===== src/rtl/jzjpcc_decode_execute_register.sv =====
// jzjpcc_decode_execute_register: decode-to-execute pipeline register with bypass capture, bubbles, stall hold and debug counters
module jzjpcc_decode_execute_register #(
    parameter int XLEN        = 32,
    parameter int CNT_W       = 32,
    parameter int STALL_LIMIT = 16
) (
    input  logic             clock,
    input  logic             reset,
    input  logic             stall_execute,
    input  logic             flush_execute,
    input  logic             valid_decode,
    input  logic [XLEN-1:0]  pc_decode,
    input  logic [4:0]       rs1Addr_decode,
    input  logic [4:0]       rs2Addr_decode,
    input  logic [4:0]       rdAddr_decode,
    input  logic [XLEN-1:0]  rs1_decode,
    input  logic [XLEN-1:0]  rs2_decode,
    input  logic             bypassRS1_decode,
    input  logic             bypassRS2_decode,
    input  logic [XLEN-1:0]  bypassValueRS1_decode,
    input  logic [XLEN-1:0]  bypassValueRS2_decode,
    input  logic [XLEN-1:0]  imm_decode,
    input  logic [3:0]       aluOp_decode,
    input  logic             rdWriteEnable_decode,
    input  logic             rdSource_decode,
    input  logic             memWrite_decode,
    output logic             valid_execute,
    output logic [XLEN-1:0]  pc_execute,
    output logic [XLEN-1:0]  rs1_execute,
    output logic [XLEN-1:0]  rs2_execute,
    output logic [XLEN-1:0]  imm_execute,
    output logic [4:0]       rs1Addr_execute,
    output logic [4:0]       rs2Addr_execute,
    output logic [4:0]       rdAddr_execute,
    output logic [3:0]       aluOp_execute,
    output logic             rdWriteEnable_execute,
    output logic             rdSource_execute,
    output logic             memWrite_execute,
    output logic [CNT_W-1:0] bubbleCount,
    output logic [CNT_W-1:0] issueCount,
    output logic             stallTimeout
);
    localparam int SW = $clog2(STALL_LIMIT + 1);

    logic [SW-1:0]   stall_cnt;
    logic [SW-1:0]   stall_next;
    logic [XLEN-1:0] rs1_sel;
    logic [XLEN-1:0] rs2_sel;

    // x0 always reads zero, so bypass data is never taken for it
    assign rs1_sel    = (rs1Addr_decode == 5'd0) ? '0 : bypassRS1_decode ? bypassValueRS1_decode : rs1_decode;
    assign rs2_sel    = (rs2Addr_decode == 5'd0) ? '0 : bypassRS2_decode ? bypassValueRS2_decode : rs2_decode;
    assign stall_next = (stall_cnt == SW'(STALL_LIMIT)) ? stall_cnt : stall_cnt + 1'b1;

    always_ff @(posedge clock) begin
        if (!reset) begin
            {valid_execute, pc_execute, rs1_execute, rs2_execute, imm_execute, rs1Addr_execute,
             rs2Addr_execute, rdAddr_execute, aluOp_execute, rdWriteEnable_execute,
             rdSource_execute, memWrite_execute} <= '0;
            bubbleCount  <= '0;
            issueCount   <= '0;
            stall_cnt    <= '0;
            stallTimeout <= 1'b0;
        end else if (flush_execute) begin
            {valid_execute, pc_execute, rs1_execute, rs2_execute, imm_execute, rs1Addr_execute,
             rs2Addr_execute, rdAddr_execute, aluOp_execute, rdWriteEnable_execute,
             rdSource_execute, memWrite_execute} <= '0;
            bubbleCount  <= bubbleCount + CNT_W'(bubbleCount != '1);
            stall_cnt    <= '0;
            stallTimeout <= 1'b0;
        end else if (stall_execute) begin
            stall_cnt    <= stall_next;
            stallTimeout <= (stall_next == SW'(STALL_LIMIT));
        end else begin
            valid_execute         <= valid_decode;
            pc_execute            <= pc_decode;
            rs1_execute           <= rs1_sel;
            rs2_execute           <= rs2_sel;
            imm_execute           <= imm_decode;
            rs1Addr_execute       <= rs1Addr_decode;
            rs2Addr_execute       <= rs2Addr_decode;
            rdAddr_execute        <= rdAddr_decode;
            aluOp_execute         <= aluOp_decode;
            rdWriteEnable_execute <= valid_decode & rdWriteEnable_decode;
            rdSource_execute      <= valid_decode & rdSource_decode;
            memWrite_execute      <= valid_decode & memWrite_decode;
            issueCount            <= issueCount + CNT_W'(valid_decode && issueCount != '1);
            stall_cnt             <= '0;
            stallTimeout          <= 1'b0;
        end
    end
endmodule


===== config.mk =====
export PLATFORM = asap7
export DESIGN_NAME = jzjpcc_decode_execute_register
export DESIGN_NICKNAME = d
export VERILOG_FILES = /design/src/rtl/jzjpcc_decode_execute_register.sv
export SDC_FILE = /design/constraint.sdc
export NUM_CORES = 1
export LEC_CHECK = 0
export BUFFER_PORTS_ARGS = -buffer_cell BUFx2_ASAP7_75t_R
export CAP_MARGIN = 30
export CORE_ASPECT_RATIO = 1.4
export CORE_MARGIN = 1
export CORE_UTILIZATION = 54
export CORNER = BC
export DETAILED_ROUTE_END_ITERATION = 6
export GPL_ROUTABILITY_DRIVEN = 0
export PLACE_DENSITY = 0.95
export RECOVER_POWER = 50
export REMOVE_ABC_BUFFERS = 1
export SLEW_MARGIN = 25
export SYNTH_ARGS = -nofsm -noshare
export SYNTH_HDL_FRONTEND = slang
export SYNTH_SLANG_ARGS = --single-unit

===== constraint.sdc =====
# times in ps, capacitances in fF
create_clock -name clock -period 505 [get_ports clock]
set_input_delay 50.5 -clock clock [delete_from_list [all_inputs] [get_ports clock]]
set_output_delay 50.5 -clock clock [all_outputs]
set_load 1 [all_outputs]

===== asap7_excerpts/config.mk =====
# Some lines of asap7/config.mk
# The design's config.mk overrides what is set with ?=.
export DONT_USE_CELLS          = *x1p*_ASAP7* *xp*_ASAP7*
export DONT_USE_CELLS          += SDF* ICG*
export IO_PLACER_H             ?= M4
export IO_PLACER_V             ?= M5
export PLACE_DENSITY ?= 0.60
export MIN_ROUTING_LAYER       ?= M2
export MIN_CLK_ROUTING_LAYER   ?= M4
export MAX_ROUTING_LAYER       ?= M7

===== asap7_excerpts/tech.lef =====
# Some lines of asap7/lef/asap7_tech_1x_201209.lef
LAYER M1
  TYPE ROUTING ;
  DIRECTION VERTICAL ;
  PITCH 0.036 ;
  WIDTH 0.018 ;
END M1
LAYER M2
  TYPE ROUTING ;
  DIRECTION HORIZONTAL ;
  WIDTH 0.018 ;
  PITCH 0.045 0.036 ;
END M2
LAYER M3
  TYPE ROUTING ;
  DIRECTION VERTICAL ;
  PITCH 0.036 ;
  WIDTH 0.018 ;
END M3
LAYER M4
  TYPE ROUTING ;
  DIRECTION HORIZONTAL ;
  PITCH 0.048 ;
  WIDTH 0.024 ;
END M4
LAYER M5
  TYPE ROUTING ;
  DIRECTION VERTICAL ;
  PITCH 0.048 ;
  WIDTH 0.024 ;
END M5
LAYER M6
  TYPE ROUTING ;
  DIRECTION HORIZONTAL ;
  PITCH 0.064 ;
  WIDTH 0.032 ;
END M6
LAYER M7
  TYPE ROUTING ;
  DIRECTION VERTICAL ;
  PITCH 0.064 ;
  WIDTH 0.032 ;
  TYPE ROUTING ;
  DIRECTION VERTICAL ;
END M7
# Some lines of asap7/lef/asap7sc7p5t_28_R_1x_220121a.lef
SITE asap7sc7p5t
  CLASS CORE ;
  SIZE 0.054 BY 0.270 ;
END asap7sc7p5t

===== asap7_excerpts/setRC.tcl =====
# Some lines of asap7/setRC.tcl
# Resistance in kohm and capacitance in fF, per um of wire. Final timing uses extracted values instead.
set_layer_rc -layer M2 -resistance 4.62311E-02 -capacitance 1.84542E-01
set_layer_rc -layer M3 -resistance 3.63251E-02 -capacitance 1.53955E-01
set_layer_rc -layer M4 -resistance 2.03083E-02 -capacitance 1.89434E-01
set_layer_rc -layer M5 -resistance 1.93005E-02 -capacitance 1.71593E-01
set_layer_rc -layer M6 -resistance 1.18619E-02 -capacitance 1.76146E-01
set_layer_rc -layer M7 -resistance 1.25311E-02 -capacitance 1.47030E-01
set_wire_rc -signal -resistance 3.23151E-02 -capacitance 1.73323E-01
set_wire_rc -clock -resistance 5.13971E-02 -capacitance 1.44549E-01

===== asap7_excerpts/cells.lib =====
/* Excerpt of the cell library that the flow read, with its values unchanged. Cells: for some kinds
   of gate, the type with the most instances after synthesis of run 1. It also covers part of the
   worst setup path after layout of run 1. Delay tables are given for some arcs of that path. Where
   several tables fit an arc's edges, the slowest sets its delay; tables that set no delay on this
   path are left out. The other tables are samples, cut to their first index points. All files have
   the units and conditions of the first. Everything else is left out. */
/* asap7/lib/NLDM/asap7sc7p5t_AO_RVT_FF_nldm_211120.lib.gz */
library (asap7sc7p5t_AO_RVT_FF_nldm_211120) {
  delay_model : table_lookup;
  capacitive_load_unit (1,ff);
  leakage_power_unit : "1pW";
  time_unit : "1ps";
  voltage_unit : "1V";
  input_threshold_pct_fall : 50;
  input_threshold_pct_rise : 50;
  nom_temperature : 0;
  nom_voltage : 0.77;
  output_threshold_pct_fall : 50;
  output_threshold_pct_rise : 50;
  slew_lower_threshold_pct_fall : 10;
  slew_lower_threshold_pct_rise : 10;
  slew_upper_threshold_pct_fall : 90;
  slew_upper_threshold_pct_rise : 90;
  operating_conditions (PVT_0P77V_0C) {
    process : 1;
    temperature : 0;
    voltage : 0.77;
  }
  lu_table_template (delay_template_7x7_x1) {
    variable_1 : input_net_transition;
    variable_2 : total_output_net_capacitance;
  }
  cell (AO22x1_ASAP7_75t_R) {
    area : 0.13122;
    leakage_power () {
      value : 71.8776;
    }
    pin (Y) {
      direction : output;
      function : "(A1 * A2) + (B1 * B2)";
      timing () {
        related_pin : "B1";
        timing_sense : positive_unate;
        timing_type : combinational;
        when : "(!A1 * A2 * B2)";
        cell_rise (delay_template_7x7_x1) {
          index_1 ("5, 10, 20, 40, 80, 160, 320");
          index_2 ("0.72, 1.44, 2.88, 5.76, 11.52, 23.04, 46.08");
          values ( \
            "15.0232, 17.5319, 21.8635, 29.7533, 44.9648, 75.177, 135.505", \
            "15.9356, 18.4395, 22.7721, 30.6604, 45.8833, 76.0975, 136.427", \
            "17.6318, 20.1518, 24.5021, 32.4063, 47.6433, 77.8608, 138.187", \
            "20.0805, 22.6702, 27.0969, 35.1051, 50.3775, 80.5824, 140.914", \
            "23.6209, 26.2964, 30.7639, 38.8277, 54.1708, 84.5561, 144.872", \
            "27.8953, 30.7517, 35.4276, 43.6319, 59.0039, 89.3128, 149.851", \
            "32.1281, 35.3812, 40.4797, 49.0067, 64.6178, 94.9395, 155.468" \
          );
        }
      }
    }
    pin (A1) {
      direction : input;
      capacitance : 0.415121;
      rise_capacitance : 0.415121;
      fall_capacitance : 0.414887;
    }
    pin (A2) {
      direction : input;
      capacitance : 0.451093;
      rise_capacitance : 0.445555;
      fall_capacitance : 0.451093;
    }
    pin (B1) {
      direction : input;
      capacitance : 0.439486;
      rise_capacitance : 0.439486;
      fall_capacitance : 0.434294;
    }
    pin (B2) {
      direction : input;
      capacitance : 0.466129;
      rise_capacitance : 0.466129;
      fall_capacitance : 0.465552;
    }
  }
}
/* asap7/lib/NLDM/asap7sc7p5t_INVBUF_RVT_FF_nldm_220122.lib.gz */
library (asap7sc7p5t_INVBUF_RVT_FF_nldm_211120) {
  lu_table_template (delay_template_7x7_x1) {
    variable_1 : input_net_transition;
    variable_2 : total_output_net_capacitance;
  }
  cell (BUFx2_ASAP7_75t_R) {
    area : 0.0729;
    leakage_power () {
      value : 86.9786;
    }
    pin (Y) {
      direction : output;
      function : "A";
      timing () {
        related_pin : "A";
        timing_sense : positive_unate;
        timing_type : combinational;
        cell_rise (delay_template_7x7_x1) {
          index_1 ("5, 10, 20, 40, 80, 160, 320");
          index_2 ("1.44, 2.88, 5.76, 11.52, 23.04, 46.08, 92.16");
          values ( \
            "12.833, 15.1458, 19.2469, 27.0069, 42.2618, 72.6543, 133.354", \
            "14.375, 16.6819, 20.7855, 28.5441, 43.7948, 74.1835, 134.892", \
            "17.1077, 19.4002, 23.4934, 31.2509, 46.5124, 76.8973, 137.61", \
            "20.8177, 23.184, 27.2907, 35.1222, 50.3904, 80.7705, 141.482", \
            "25.6039, 28.1015, 32.3042, 40.0777, 55.4388, 85.8452, 146.558", \
            "31.6728, 34.398, 38.8072, 46.5747, 61.8341, 92.0182, 152.527", \
            "38.4882, 41.6179, 46.4592, 54.3858, 69.8277, 100.137, 160.306" \
          );
        }
      }
    }
    pin (A) {
      direction : input;
      capacitance : 0.577042;
      rise_capacitance : 0.577042;
      fall_capacitance : 0.576706;
    }
  }
  cell (INVx1_ASAP7_75t_R) {
    area : 0.04374;
    leakage_power () {
      value : 32.6162;
    }
    pin (Y) {
      direction : output;
      function : "!A";
    }
    pin (A) {
      direction : input;
      capacitance : 0.683716;
      rise_capacitance : 0.683678;
      fall_capacitance : 0.683716;
    }
  }
}
/* asap7/lib/NLDM/asap7sc7p5t_SIMPLE_RVT_FF_nldm_211120.lib.gz */
library (asap7sc7p5t_SIMPLE_RVT_FF_nldm_250407) {
  lu_table_template (delay_template_7x7) {
    variable_1 : input_net_transition;
    variable_2 : total_output_net_capacitance;
  }
  cell (AND2x2_ASAP7_75t_R) {
    area : 0.08748;
    cell_leakage_power : 91.3895;
    leakage_power () {
      value : 91.3895;
    }
    pin (Y) {
      direction : output;
      function : "(A * B)";
    }
    pin (A) {
      direction : input;
      capacitance : 0.565527;
      rise_capacitance : 0.565527;
      fall_capacitance : 0.554236;
    }
    pin (B) {
      direction : input;
      capacitance : 0.577011;
      rise_capacitance : 0.576139;
      fall_capacitance : 0.577011;
    }
  }
  cell (AND3x1_ASAP7_75t_R) {
    area : 0.08748;
    pin (Y) {
      direction : output;
      function : "(A * B * C)";
      timing () {
        related_pin : "C";
        timing_sense : positive_unate;
        timing_type : combinational;
        cell_rise (delay_template_7x7) {
          index_1 ("5, 10, 20, 40, 80, 160, 320");
          index_2 ("0.72, 1.44, 2.88, 5.76, 11.52, 23.04, 46.08");
          values ( \
            "17.1344, 19.7394, 24.1915, 32.1907, 47.435, 77.6336, 137.918", \
            "17.804, 20.4043, 24.8589, 32.8505, 48.1122, 78.3154, 138.603", \
            "19.0026, 21.6116, 26.0782, 34.0846, 49.3432, 79.5548, 139.834", \
            "20.7297, 23.4116, 27.9541, 36.0842, 51.4143, 81.6178, 141.896", \
            "23.4045, 26.1564, 30.7353, 38.9204, 54.353, 84.6764, 144.965", \
            "27.0181, 29.9648, 34.7576, 43.1155, 58.604, 88.9535, 149.403", \
            "31.4445, 34.7351, 39.9432, 48.6956, 64.5387, 95.1238, 155.654" \
          );
        }
      }
    }
    pin (A) {
      direction : input;
      capacitance : 0.653322;
      rise_capacitance : 0.652422;
      fall_capacitance : 0.653322;
    }
    pin (B) {
      direction : input;
      capacitance : 0.612447;
      rise_capacitance : 0.612447;
      fall_capacitance : 0.601276;
    }
    pin (C) {
      direction : input;
      capacitance : 0.645417;
      rise_capacitance : 0.645417;
      fall_capacitance : 0.633478;
    }
  }
}
/* asap7/lib/NLDM/asap7sc7p5t_SEQ_RVT_FF_nldm_220123.lib */
library (asap7sc7p5t_SEQ_RVT_FF_nldm_220123) {
  power_lut_template (passive_power_template_7x1) {
    variable_1 : input_transition_time;
  }
  cell (DFFHQNx1_ASAP7_75t_R) {
    area : 0.2916;
    leakage_power () {
      value : 150.698;
    }
    pin (QN) {
      direction : output;
      function : "IQN";
    }
    pin (CLK) {
      direction : input;
      capacitance : 0.52201;
      rise_capacitance : 0.517449;
      fall_capacitance : 0.52201;
      internal_power () {
        when : "(!D * !QN)";
        fall_power (passive_power_template_7x1) {
          index_1 ("5, 10, 20");
          values ( \
            "0.729938, 0.724046, 0.718802" \
          );
        }
      }
    }
    pin (D) {
      direction : input;
      capacitance : 0.62135;
      rise_capacitance : 0.62135;
      fall_capacitance : 0.619256;
    }
    ff (IQN,IQNN) {
      clocked_on : "CLK";
      next_state : "!D";
    }
  }
}

# The excerpt's cells in the synthesized netlist of run 1
# synth_cells_by_type
lib_cell	count	total_area_um2
INVx1	228	9.973
DFFHQNx1	221	64.444
AND2x2	89	7.786
AO22x1	84	11.022
BUFx2	60	4.374
AND3x1	36	3.149
types not in the excerpt (27)	313	33.826
all cells	1031	134.573

# Cell delays on the worst setup path of the routed design of run 1
# With extracted wires. A load is pins plus wire; the timer also models wire resistance, so a delay can differ from the table's value at that load.
# layout_path_start
kind	input to register
port_arrival_ps	50.5
# layout_path_arcs
lib_cell	arc	edges	input_wire_delay_ps	input_transition_ps	fanout	output_load_fF	arc_delay_ps	t_out_ps
BUFx2	A -> Y	rise -> rise	0.0	0.1	35	27.23	38.6	89.1
AND3x1	C -> Y	rise -> rise	11.5	98.5	57	39.74	115.3	215.9
BUFx3	A -> Y	rise -> rise	25.7	271.2	38	23.04	50.9	292.4
AO22x1	B1 -> Y	rise -> rise	10.8	65.1	1	1.11	23.7	326.9
# layout_capture
arrival_time_ps	327.0
required_ps	561.7
path_slack_ps	234.7

==> results of run 1 <==
[repair_timing]
action | in CTS | in global routing
endpoints found under the hold margin | 86 | 0
endpoints found under the setup margin | 0 | 0
hold buffers | 86 | 0
[cells by family after synthesis]
| family | Yosys count | synth area share, % |
|---|---|---|
| AO/OA/AOI/OAI | 262 | 22.12 |
| AND/OR/NAND/NOR | 235 | 16.46 |
| flip-flops | 221 | 47.89 |
| XOR/XNOR | 22 | 2.633 |
| buffers and inverters | 291 | 10.90 |
[Yosys cell counts (12+ instances only)]
cell type	n
INVx1	228
DFFHQNx1	221
AND2x2	89
AO22x1	84
AO21x1	71
AO32x1	67
BUFx2	60
AND3x1	36
OR3x1	27
OR4x1	24
OAI21x1	20
XNOR2x2	20
NAND2x1	13
OR5x1	12
[metal layers]
metal | routed length [um] | vias up | GRT usage [%]
M1 | - | 4446 | -
M2 | 1026 | 5900 | 25.84
M3 | 1862 | 1168 | 29.35
M4 | 637 | 294 | 7.060
M5 | 262 | 2 | 5.683
M6 | 0 | 0 | 0
M7 | 0 | - | 0
[placed cells by master, fill, tap and decap left out, types with 20 or more instances in the layout]
cell type	n
XNOR2x2	20
AO32x1	67
DFFHQNx1	221
OR4x1	24
BUFx2	533
OAI21x1	20
AND2x2	89
OR3x1	28
AND3x1	36
BUFx8	20
AO21x1	71
AO22x1	84
INVx1	228
[worst max-delay path, stage by stage]
cell,delay (ps)
BUFx2,39
AND3x1,115
BUFx3,51
AO22x1,24
[flip-flops by register name (all words and copies together), names as in the netlist]
name,cells
rs1_execute,32
rdSource_execute,1
rdWriteEnable_execute,1
stall_cnt,5
bubbleCount,32
memWrite_execute,1
stallTimeout,1
valid_execute,1
rs1Addr_execute,5
issueCount,32
imm_execute,32
rs2_execute,32
rdAddr_execute,5
aluOp_execute,4
pc_execute,32
rs2Addr_execute,5
[layout make-up]
type | count | area share, %
clock inverters | 1 | 0.04098
clock buffers | 39 | 3.057
flip-flops and latches | 221 | 36.23
multi-input cells | 519 | 31.17
well taps | 136 | 2.230
repair buffers | 528 | 21.66
inverters | 228 | 5.607
[power breakdown]
group / leakage (nW) / internal [mW] / switching (mW)
Clock: 4.51 / 0.260 / 0.226
Sequential: 36.3 / 0.680 / 0.00567
Combinational: 68.1 / 0.0871 / 0.0644
Total: 109 / 1.03 / 0.296
[how the worst max path moves through the flow]
stage	from	end	slack, ps	cells after the start
finish	reset	pc_execute[16]$_SDFFE_PP0N_	235	4
global route	issueCount[9]$_SDFFE_PN0P_	issueCount[8]$_SDFFE_PN0P_	232	6
CTS	bubbleCount[21]$_SDFFE_PN0P_	bubbleCount[11]$_SDFFE_PN0P_	240	6
detailed placement	reset	imm_execute[7]$_SDFFE_PP0N_	231	4
global placement	reset	pc_execute[16]$_SDFFE_PP0N_	232	4
floorplan	flush_execute	aluOp_execute[0]$_SDFFE_PP0N_	160	3
[through the flow]
| step | total power [mW] | hold WS [ps] | util (%) | instances |
|---|---|---|---|---|
| after floorplan | 0.7708 | 37.22 | - | 968 |
| after global placement | 0.8368 | 38.64 | 68.14 | 1546 |
| after detailed placement | 0.8389 | 38.79 | 68.14 | 1546 |
| after CTS | 1.321 | 1.213 | 72.97 | 1672 |
| after global routing | 1.348 | 0.09306 | 72.93 | 1672 |
| final | 1.324 | 4.027 | 72.93 | 1672 |
==> impl_metrics.py, run 1 <==
metrics = {
    "run_status": {
        "status": "finished clean",
    },
    "clocking": {
        "cts_buffer_depth": 3,
        "cts.sinks": 221,
        "numCtsBuffers": 23,
        "cts_tree": "done",
        "clk_latency_ps": 70,
        "cts.reportedPaths.clkPinSlew_ps": 14,
        "cts_max_level": 1,
        "cts_setup_buffers": 0,
        "cts_root_buf": "BUFx4",
        "cts_resized": 0,
    },
    "finish": {
        "drive_gt1_share_pct": 46.09,
        "syn2layout_area_growth_pct": 32.18,
        "seqCellArea_um2": 64.44,
        "fillerInstances": 925,
        "fin_area_um2": 177.9,
        "n_antenna_cell": 0,
        "multiInputGateArea_um2": 55.45,
        "fin_nets": 1742,
    },
    "route": {
        "ant_nets": 0,
        "wire_per_inst_um": 2.266,
        "drc": 0,
        "drt-vias-per-instance": 7.063,
        "num_vias": 11810,
        "wirelength_mm": 3.789,
        "dr.pass1.iters": 4,
        "drt_iter0_drc": 341,
    },
    "worst_setup_path": {
        "worstPathMaxFanout": 57,
        "worstSetupEndpointType": "flip-flop",
        "rrSetupSlack_ps": 237,
        "regToRegStartpoint": "bubbleCount[21]$_SDFFE_PN0P_",
        "start_kind": "input pin",
        "crit_required_ps": 562,
        "cp.arrival_ps": 327,
        "rr_endpoint": "bubbleCount[11]$_SDFFE_PN0P_",
        "rr_worst_depth": 6,
        "worst-setup-path-type": "in -> reg",
    },
    "floorplanning": {
        "fp.dieW_um": 15.34,
        "row_count": 68,
        "dieArea_um2": 317.2,
        "initial_core_util_pct": 55.18,
        "coreArea_um2": 243.9,
        "io-pin-count": 437,
        "die_h_um": 20.68,
    },
    "timing": {
        "worst_pin_slew_ps": 272.7,
        "hold_violations": 0,
        "skew_ps": 4.952,
        "setup_ws_ps": 234.7,
        "fmax_mhz": 3699,
        "fin_crit_ps": 270.3,
        "slew_headroom_pct": 14.77,
        "grt_setup_unrepaired": "no",
        "finalMaxSlewViolations": 0,
        "post-route-period-util_pct": 53.53,
        "setup_violations": 0,
        "fin_setup_tns_ps": 0,
    },
    "synthesis": {
        "netlist_area_um2": 134.6,
        "syn_area_per_cell_um2": 0.1305,
        "synthCells": 1031,
        "yosysTopAreaCell": "DFFHQNx1",
        "synth.ff_latch_count": 221,
        "ys_types": 33,
        "yosysWarnings": 1,
        "ys_async_sr_fraction_pct": 0,
        "yosysTopAreaCellShare_pct": 47.89,
        "synth.area.top_cells": "DFFHQNx1 (48%), AO22x1 (8.2%), INVx1 (7.4%)",
        "synth_ff_type": "DFFHQNx1",
        "ys_seq_area_share_pct": 47.89,
    },
    "place": {
        "numPortBuffers": 436,
        "place_area_um2": 166.2,
        "pre_cts_ws_ps": 230.5,
        "dp_hpwl_mm": 2.723,
    },
    "min_path": {
        "hp-class": "in -> reg",
        "hold-path-cell-count": 3,
        "whs_endpoint": "pc_execute[27]$_SDFFE_PP0N_",
        "worst_hold_startpoint": "pc_decode[27]",
    },
    "grt": {
        "grt.total_usage_pct": 13.92,
        "grt-ovfl-total": 0,
        "grt_pass1_vias": 11320,
        "grt_max_degree": 77,
        "grt_first_pass_wirelength_mm": 5.696,
    },
    "power_and_ir_drop": {
        "ir_worst_vdd_uv": 2219,
        "powerDensity_mw_per_mm2": 7441,
        "p_leak_nw": 108.9,
    },
    "run": {
        "maxCapViolations": 0,
    },
}
Note: power is estimated with default switching activity, not from simulation.
==> run 2, diff against run 1 <==
--- a/config.mk
+++ b/config.mk
@@ -5,15 +5,16 @@
 export SDC_FILE = /design/constraint.sdc
 export NUM_CORES = 1
 export LEC_CHECK = 0
+export ABC_AREA = 1
 export BUFFER_PORTS_ARGS = -buffer_cell BUFx2_ASAP7_75t_R
 export CAP_MARGIN = 30
 export CORE_ASPECT_RATIO = 1.4
 export CORE_MARGIN = 1
-export CORE_UTILIZATION = 54
+export CORE_UTILIZATION = 50
 export CORNER = BC
 export DETAILED_ROUTE_END_ITERATION = 6
 export GPL_ROUTABILITY_DRIVEN = 0
-export PLACE_DENSITY = 0.95
+export PLACE_DENSITY = 0.9
 export RECOVER_POWER = 50
 export REMOVE_ABC_BUFFERS = 1
 export SLEW_MARGIN = 25
==> constraint.sdc (replaced) <==
# times in ps, capacitances in fF
create_clock -name clock -period 262 [get_ports clock]
set_input_delay 26.2 -clock clock [delete_from_list [all_inputs] [get_ports clock]]
set_output_delay 26.2 -clock clock [all_outputs]
set_load 1 [all_outputs]
==> impl_metrics.py, run 2 <==
metrics = {
    "run_status": {
        "status": "finished clean",
    },
    "synthesis": {
        "synthAdderAreaFrac_pct": 0,
        "synth_comb_area_leader": "compound AO/OA/AOI/OAI gates",
        "synth_simple_gate_area_share_pct": 19.69,
        "synth_commonest_cells": "INVx1 (248), DFFHQNx1 (221), AO21x1 (84)",
        "ys_seq_area_share_pct": 45.40,
        "synth_ff_type": "DFFHQNx1",
        "syn_area_per_cell_um2": 0.1266,
        "yosysMostFrequentCell": "INVx1",
        "yosysWarnings": 1,
        "ys_types": 32,
        "ys_async_sr_fraction_pct": 0,
        "synth_xor_area_share_pct": 0.2260,
        "synthCells": 1121,
        "netlist_area_um2": 141.9,
        "yosysTopAreaCellShare_pct": 45.40,
        "synth.ff_latch_count": 221,
        "yosysTopAreaCell": "DFFHQNx1",
        "synth-compound-area-share_pct": 23.59,
        "synth.area.top_cells": "DFFHQNx1 (45%), AO22x1 (7.7%), INVx1 (7.6%)",
    },
    "timing": {
        "skew_ps": 7.914,
        "post-route-period-util_pct": 94.55,
        "setup_ws_ps": 14.29,
        "hold_violations": 0,
        "slew_headroom_pct": 38.83,
        "grt_setup_unrepaired": "no",
        "worst_pin_slew_ps": 195.7,
        "setup_violations": 0,
        "fmax_mhz": 4037,
        "fin_crit_ps": 247.7,
        "finalMaxSlewViolations": 0,
    },
    "grt": {
        "grt_first_pass_wirelength_mm": 7.507,
        "grt_pass1_vias": 13980,
        "grt.total_usage_pct": 16.76,
        "grt-ovfl-total": 0,
        "grt_max_degree": 87,
    },
    "finish": {
        "fin_area_um2": 218.2,
        "fin_nets": 2273,
        "n_antenna_cell": 0,
        "syn2layout_area_growth_pct": 53.73,
        "final_common_cell": "BUFx2",
        "layout_common_cells": "BUFx2 (958), INVx1 (248), DFFHQNx1 (221)",
        "drive_gt1_share_pct": 54.35,
    },
    "floorplanning": {
        "initial_core_util_pct": 50.71,
        "fp.dieW_um": 16.24,
        "row_count": 73,
        "coreArea_um2": 279.9,
        "die_h_um": 21.94,
        "io-pin-count": 437,
        "dieArea_um2": 356.2,
    },
    "clocking": {
        "cts_setup_buffers": 0,
        "cts_max_level": 1,
        "numCtsBuffers": 24,
        "clk_latency_ps": 75,
        "cts_buffer_depth": 3,
        "cts.sinks": 221,
        "cts_tree": "done",
        "cts.reportedPaths.clkPinSlew_ps": 15,
        "cts_root_buf": "BUFx4",
    },
    "worst_setup_path": {
        "worst-setup-path-type": "reg -> reg",
        "cp.arrival_ps": 310,
        "crit_required_ps": 324,
        "rr_endpoint": "bubbleCount[23]$_SDFFE_PN0P_",
        "crit_start": "bubbleCount[5]$_SDFFE_PN0P_",
        "worstPathMaxFanout": 8,
        "start_kind": "flip-flop",
        "rrSetupSlack_ps": 14,
        "endpoint": "bubbleCount[23]$_SDFFE_PN0P_",
        "regToRegStartpoint": "bubbleCount[5]$_SDFFE_PN0P_",
        "worstSetupEndpointType": "flip-flop",
        "rr_worst_depth": 9,
    },
    "route": {
        "dr.pass1.iters": 6,
        "drt-vias-per-instance": 7.202,
        "wirelength_mm": 6.118,
        "drc": 0,
        "drt_iter0_drc": 343,
        "ant_nets": 0,
        "wire_per_inst_um": 2.763,
        "num_vias": 15950,
    },
    "power_and_ir_drop": {
        "total_power_mw": 2.825,
        "powerDensity_mw_per_mm2": 12950,
        "p_leak_nw": 131.5,
        "ir_worst_vdd_uv": 5321,
    },
    "min_path": {
        "hp-class": "in -> reg",
    },
    "place": {
        "pre_cts_ws_ps": 17.66,
        "place_area_um2": 175.6,
        "dp_hpwl_mm": 2.977,
        "numPortBuffers": 436,
    },
    "run": {
        "maxCapViolations": 0,
    },
}
## run 2: cell count changes after synthesis, sizes merged, moves of 10 or more
cell,delta
AO21,+13
NOR2,+81
NAND2,+44
AND3,-10
XNOR2,-20
INV,+21
OR3,-27
OR4,-12
OR2,-12
OA21,+11
AND2,-13
AOI21,+13
## run 2: report_power, final
part	switching, mW	leakage [nW]	internal, mW
logic	0.197	90.3	0.276
clock network	0.484	4.93	0.543
registers	0.0147	36.3	1.31
total	0.696	131	2.13
## run 2: layout make-up
cell class,instances,area [um2]
clock inverter,2,0.1750
sequential,221,64.44
fill,951,61.72
inverter,249,10.91
tap,146,4.257
multi-input combinational,588,61.75
timing repair buffer,968,70.90
clock buffer,40,5.774
## run 2: repair_timing
action	in CTS	in global routing
gates resized for setup	0	0
hold buffers	343	164
endpoints found under the hold margin	165	86
## run 2: logic make-up (layout without fill, tap and decap cells)
group                  count (synthesis)  in the layout
AO/OA/AOI/OAI                        296            296
XOR/XNOR                               2              2
buffers and inverters                312           1259
flip-flops                           221            221
AND/OR/NAND/NOR                      290            290
## run 2: per-layer routing
layer	routed length [um]	vias up	track usage, %
M7	25	-	0.1106
M6	10	10	0
M5	649	24	9.115
M4	934	531	7.713
M3	3065	1896	36.56
M2	1432	7937	28.22
M1	-	5548	-
## run 2: stage by stage
| stage | hold WS [ps] | setup TNS (ps) | cells | utilization (%) |
|---|---|---|---|---|
| final | 1.975 | 0 | 2214 | 77.95 |
| after global routing | -0.6816 | 0 | 2214 | 77.95 |
| after detailed placement | 40.21 | 0 | 1665 | 62.73 |
| after global placement | 38.74 | 0 | 1665 | 62.73 |
| after floorplan | 24.95 | -10626 | 1058 | - |
| after CTS | -18.43 | 0 | 2050 | 73.79 |
## run 2: critical path: stages (launching register included)
cell and delay [ps]:
DFFHQNx1 48, NOR2x1 23, NAND2x1 22, NOR2x2 15
NAND2x2 14, OAI21x1 31, OR4x1 46, NOR2x1 15
INVx1 10, AOI21x1 10
## run 2: worst min path at each step
stage	start	to	slack, ps	depth (start not counted)
floorplan	reset	bubbleCount[12]$_SDFFE_PN0P_	25	2
global placement	issueCount[17]$_SDFFE_PN0P_	issueCount[17]$_SDFFE_PN0P_	39	1
detailed placement	issueCount[15]$_SDFFE_PN0P_	issueCount[15]$_SDFFE_PN0P_	40	1
CTS	rs1_decode[14]	rs1_execute[14]$_SDFFE_PP0N_	-18	3
global route	imm_decode[28]	imm_execute[28]$_SDFFE_PP0N_	-0.7	5
finish	pc_decode[3]	pc_execute[3]$_SDFFE_PP0N_	2	5
==> run 3, diff against run 2 <==
--- a/config.mk
+++ b/config.mk
@@ -5,7 +5,6 @@
 export SDC_FILE = /design/constraint.sdc
 export NUM_CORES = 1
 export LEC_CHECK = 0
-export ABC_AREA = 1
 export BUFFER_PORTS_ARGS = -buffer_cell BUFx2_ASAP7_75t_R
 export CAP_MARGIN = 30
 export CORE_ASPECT_RATIO = 1.4
==> impl_metrics.py, run 3 (same netlist as run 1, synthesis figures left out) <==
metrics = {
    "clocking": {
        "clk_latency_ps": 72,
        "cts_root_buf": "BUFx4",
        "cts.sinks": 221,
        "cts_buffer_depth": 3,
        "cts_max_level": 1,
        "cts_tree": "done",
        "numCtsBuffers": 24,
        "cts.reportedPaths.clkPinSlew_ps": 15,
    },
    "worst_setup_path": {
        "critPathBufInv": 1,
        "worstSetupEndpointType": "flip-flop",
        "crit_slowest_cell": "OR5x1",
        "path_common_cell": "OR5x1",
        "crit_chain": "OR5x1, OR5x1, OAI21x1, BUFx6f, OR3x1, XNOR2x2, AND2x2",
        "critPathTopFamily": "simple AND/OR/NAND/NOR gates",
        "rrSetupSlack_ps": 17,
        "worst-setup-path-type": "reg -> reg",
        "crit_required_ps": 325,
        "cp.arrival_ps": 308,
        "worstPathMaxFanout": 14,
        "start_kind": "flip-flop",
        "slowest_delay_ps": 43,
    },
    "floorplanning": {
        "die_h_um": 21.41,
        "fp.dieW_um": 15.87,
        "io-pin-count": 437,
        "coreArea_um2": 265.0,
        "dieArea_um2": 339.7,
        "row_count": 71,
        "initial_core_util_pct": 50.78,
    },
    "timing": {
        "skew_ps": 3.317,
        "setup_violations": 0,
        "worst_pin_slew_ps": 156.8,
        "fin_crit_ps": 245.0,
        "finalMaxSlewViolations": 0,
        "hold_violations": 0,
        "fin_setup_tns_ps": 0,
        "fmax_mhz": 4081,
        "setup_ws_ps": 16.98,
        "post-route-period-util_pct": 93.52,
        "slew_headroom_pct": 50.99,
        "grt_setup_unrepaired": "no",
    },
    "finish": {
        "fin_nets": 2144,
        "instances_no_fill": 2077,
        "layout_common_cells": "BUFx2 (914), INVx1 (228), DFFHQNx1 (221)",
        "final_common_cell": "BUFx2",
        "drive_gt1_share_pct": 57.26,
        "fin_area_um2": 207.8,
        "n_antenna_cell": 0,
        "syn2layout_area_growth_pct": 54.40,
        "utilization_pct": 78.41,
    },
    "route": {
        "wirelength_mm": 5.548,
        "drt_iter0_drc": 466,
        "wire_per_inst_um": 2.671,
        "drc": 0,
        "ant_nets": 0,
        "dr.pass1.iters": 4,
        "num_vias": 15110,
        "drt-vias-per-instance": 7.273,
    },
    "place": {
        "place_area_um2": 168.9,
        "dp_hpwl_mm": 2.879,
        "numPortBuffers": 436,
        "pre_cts_ws_ps": 15.43,
        "dpl.cell_count": 1578,
    },
    "grt": {
        "grt-ovfl-total": 0,
        "grt_max_degree": 50,
        "grt_pass1_vias": 13420,
        "grt.total_usage_pct": 16.56,
        "grt_first_pass_wirelength_mm": 7.096,
    },
    "power_and_ir_drop": {
        "ir_worst_vdd_uv": 5422,
        "p_leak_nw": 130.1,
        "powerDensity_mw_per_mm2": 13230,
    },
    "run_status": {
        "status": "finished clean",
    },
    "min_path": {
        "hp-class": "in -> reg",
    },
    "run": {
        "maxCapViolations": 0,
    },
}
==> run 3: changes by cell type in the layout (fill, tap and decap cells not counted), sizes merged, moves of 13 or more <==
| cell | change |
|---|---|
| XNOR2 | +20 |
| NOR2 | -81 |
| AOI21 | -13 |
| BUF | -41 |
| INV | -23 |
| NAND2 | -44 |
| AND2 | +13 |
| AO21 | -13 |
| OR3 | +27 |
==> run 3: power breakdown <==
part / internal (mW) / switching, mW
Clock: 0.528 / 0.456
Combinational: 0.261 / 0.179
Sequential: 1.31 / 0.0133
Total: 2.10 / 0.649
==> run 3: stage by stage <==
step / power, mW / hold slack, ps
4_1_cts: 2.647 / -17.11
3_5_place_dp: 1.624 / 39.77
5_1_grt: 2.784 / -0.2524
6_report: 2.749 / 2.564
2_1_floorplan: 1.486 / 24.95
3_3_place_gp: 1.621 / 39.48
==> run 3: timing repair <==
item	in CTS	in global routing
resized for setup	0	0
endpoints found under the hold margin	166	66
setup endpoints to repair	0	0
hold buffers	326	135
setup buffers	0	0
==> run 3: final cells by class <==
cell class              count  area [um2]
flip-flops and latches    221       64.44
inverters                 228       9.973
well taps                 142       4.141
clock buffers              38       5.599
fillers                   865       57.23
repair buffers            929       68.16
multi-input cells         519       55.46
==> run 3: per-layer routing <==
layer / global-route usage (%) / wire length, um / up-vias
M7: 0.1653 / 5 / -
M6: 0.01895 / 2 / 2
M5: 7.695 / 552 / 12
M4: 7.676 / 906 / 523
M3: 36.75 / 2780 / 1867
M2: 28.32 / 1301 / 7454
M1: - / - / 5247
==> run 3: worst paths after layout <==
path	startpoint	to	cells past startpoint
min	imm_decode[23]	imm_execute[23]$_SDFFE_PP0N_	5
min reg2reg	bubbleCount[31]$_SDFFE_PN0P_	bubbleCount[31]$_SDFFE_PN0P_	1
max	bubbleCount[22]$_SDFFE_PN0P_	bubbleCount[20]$_SDFFE_PN0P_	7
max reg2reg	bubbleCount[22]$_SDFFE_PN0P_	bubbleCount[20]$_SDFFE_PN0P_	7
==> run 3: worst min-delay path: cells and delay by family <==
kind	cells	cell delay (ps)
buffers and inverters	4	48
AOI/OAI and AO/OA	1	13
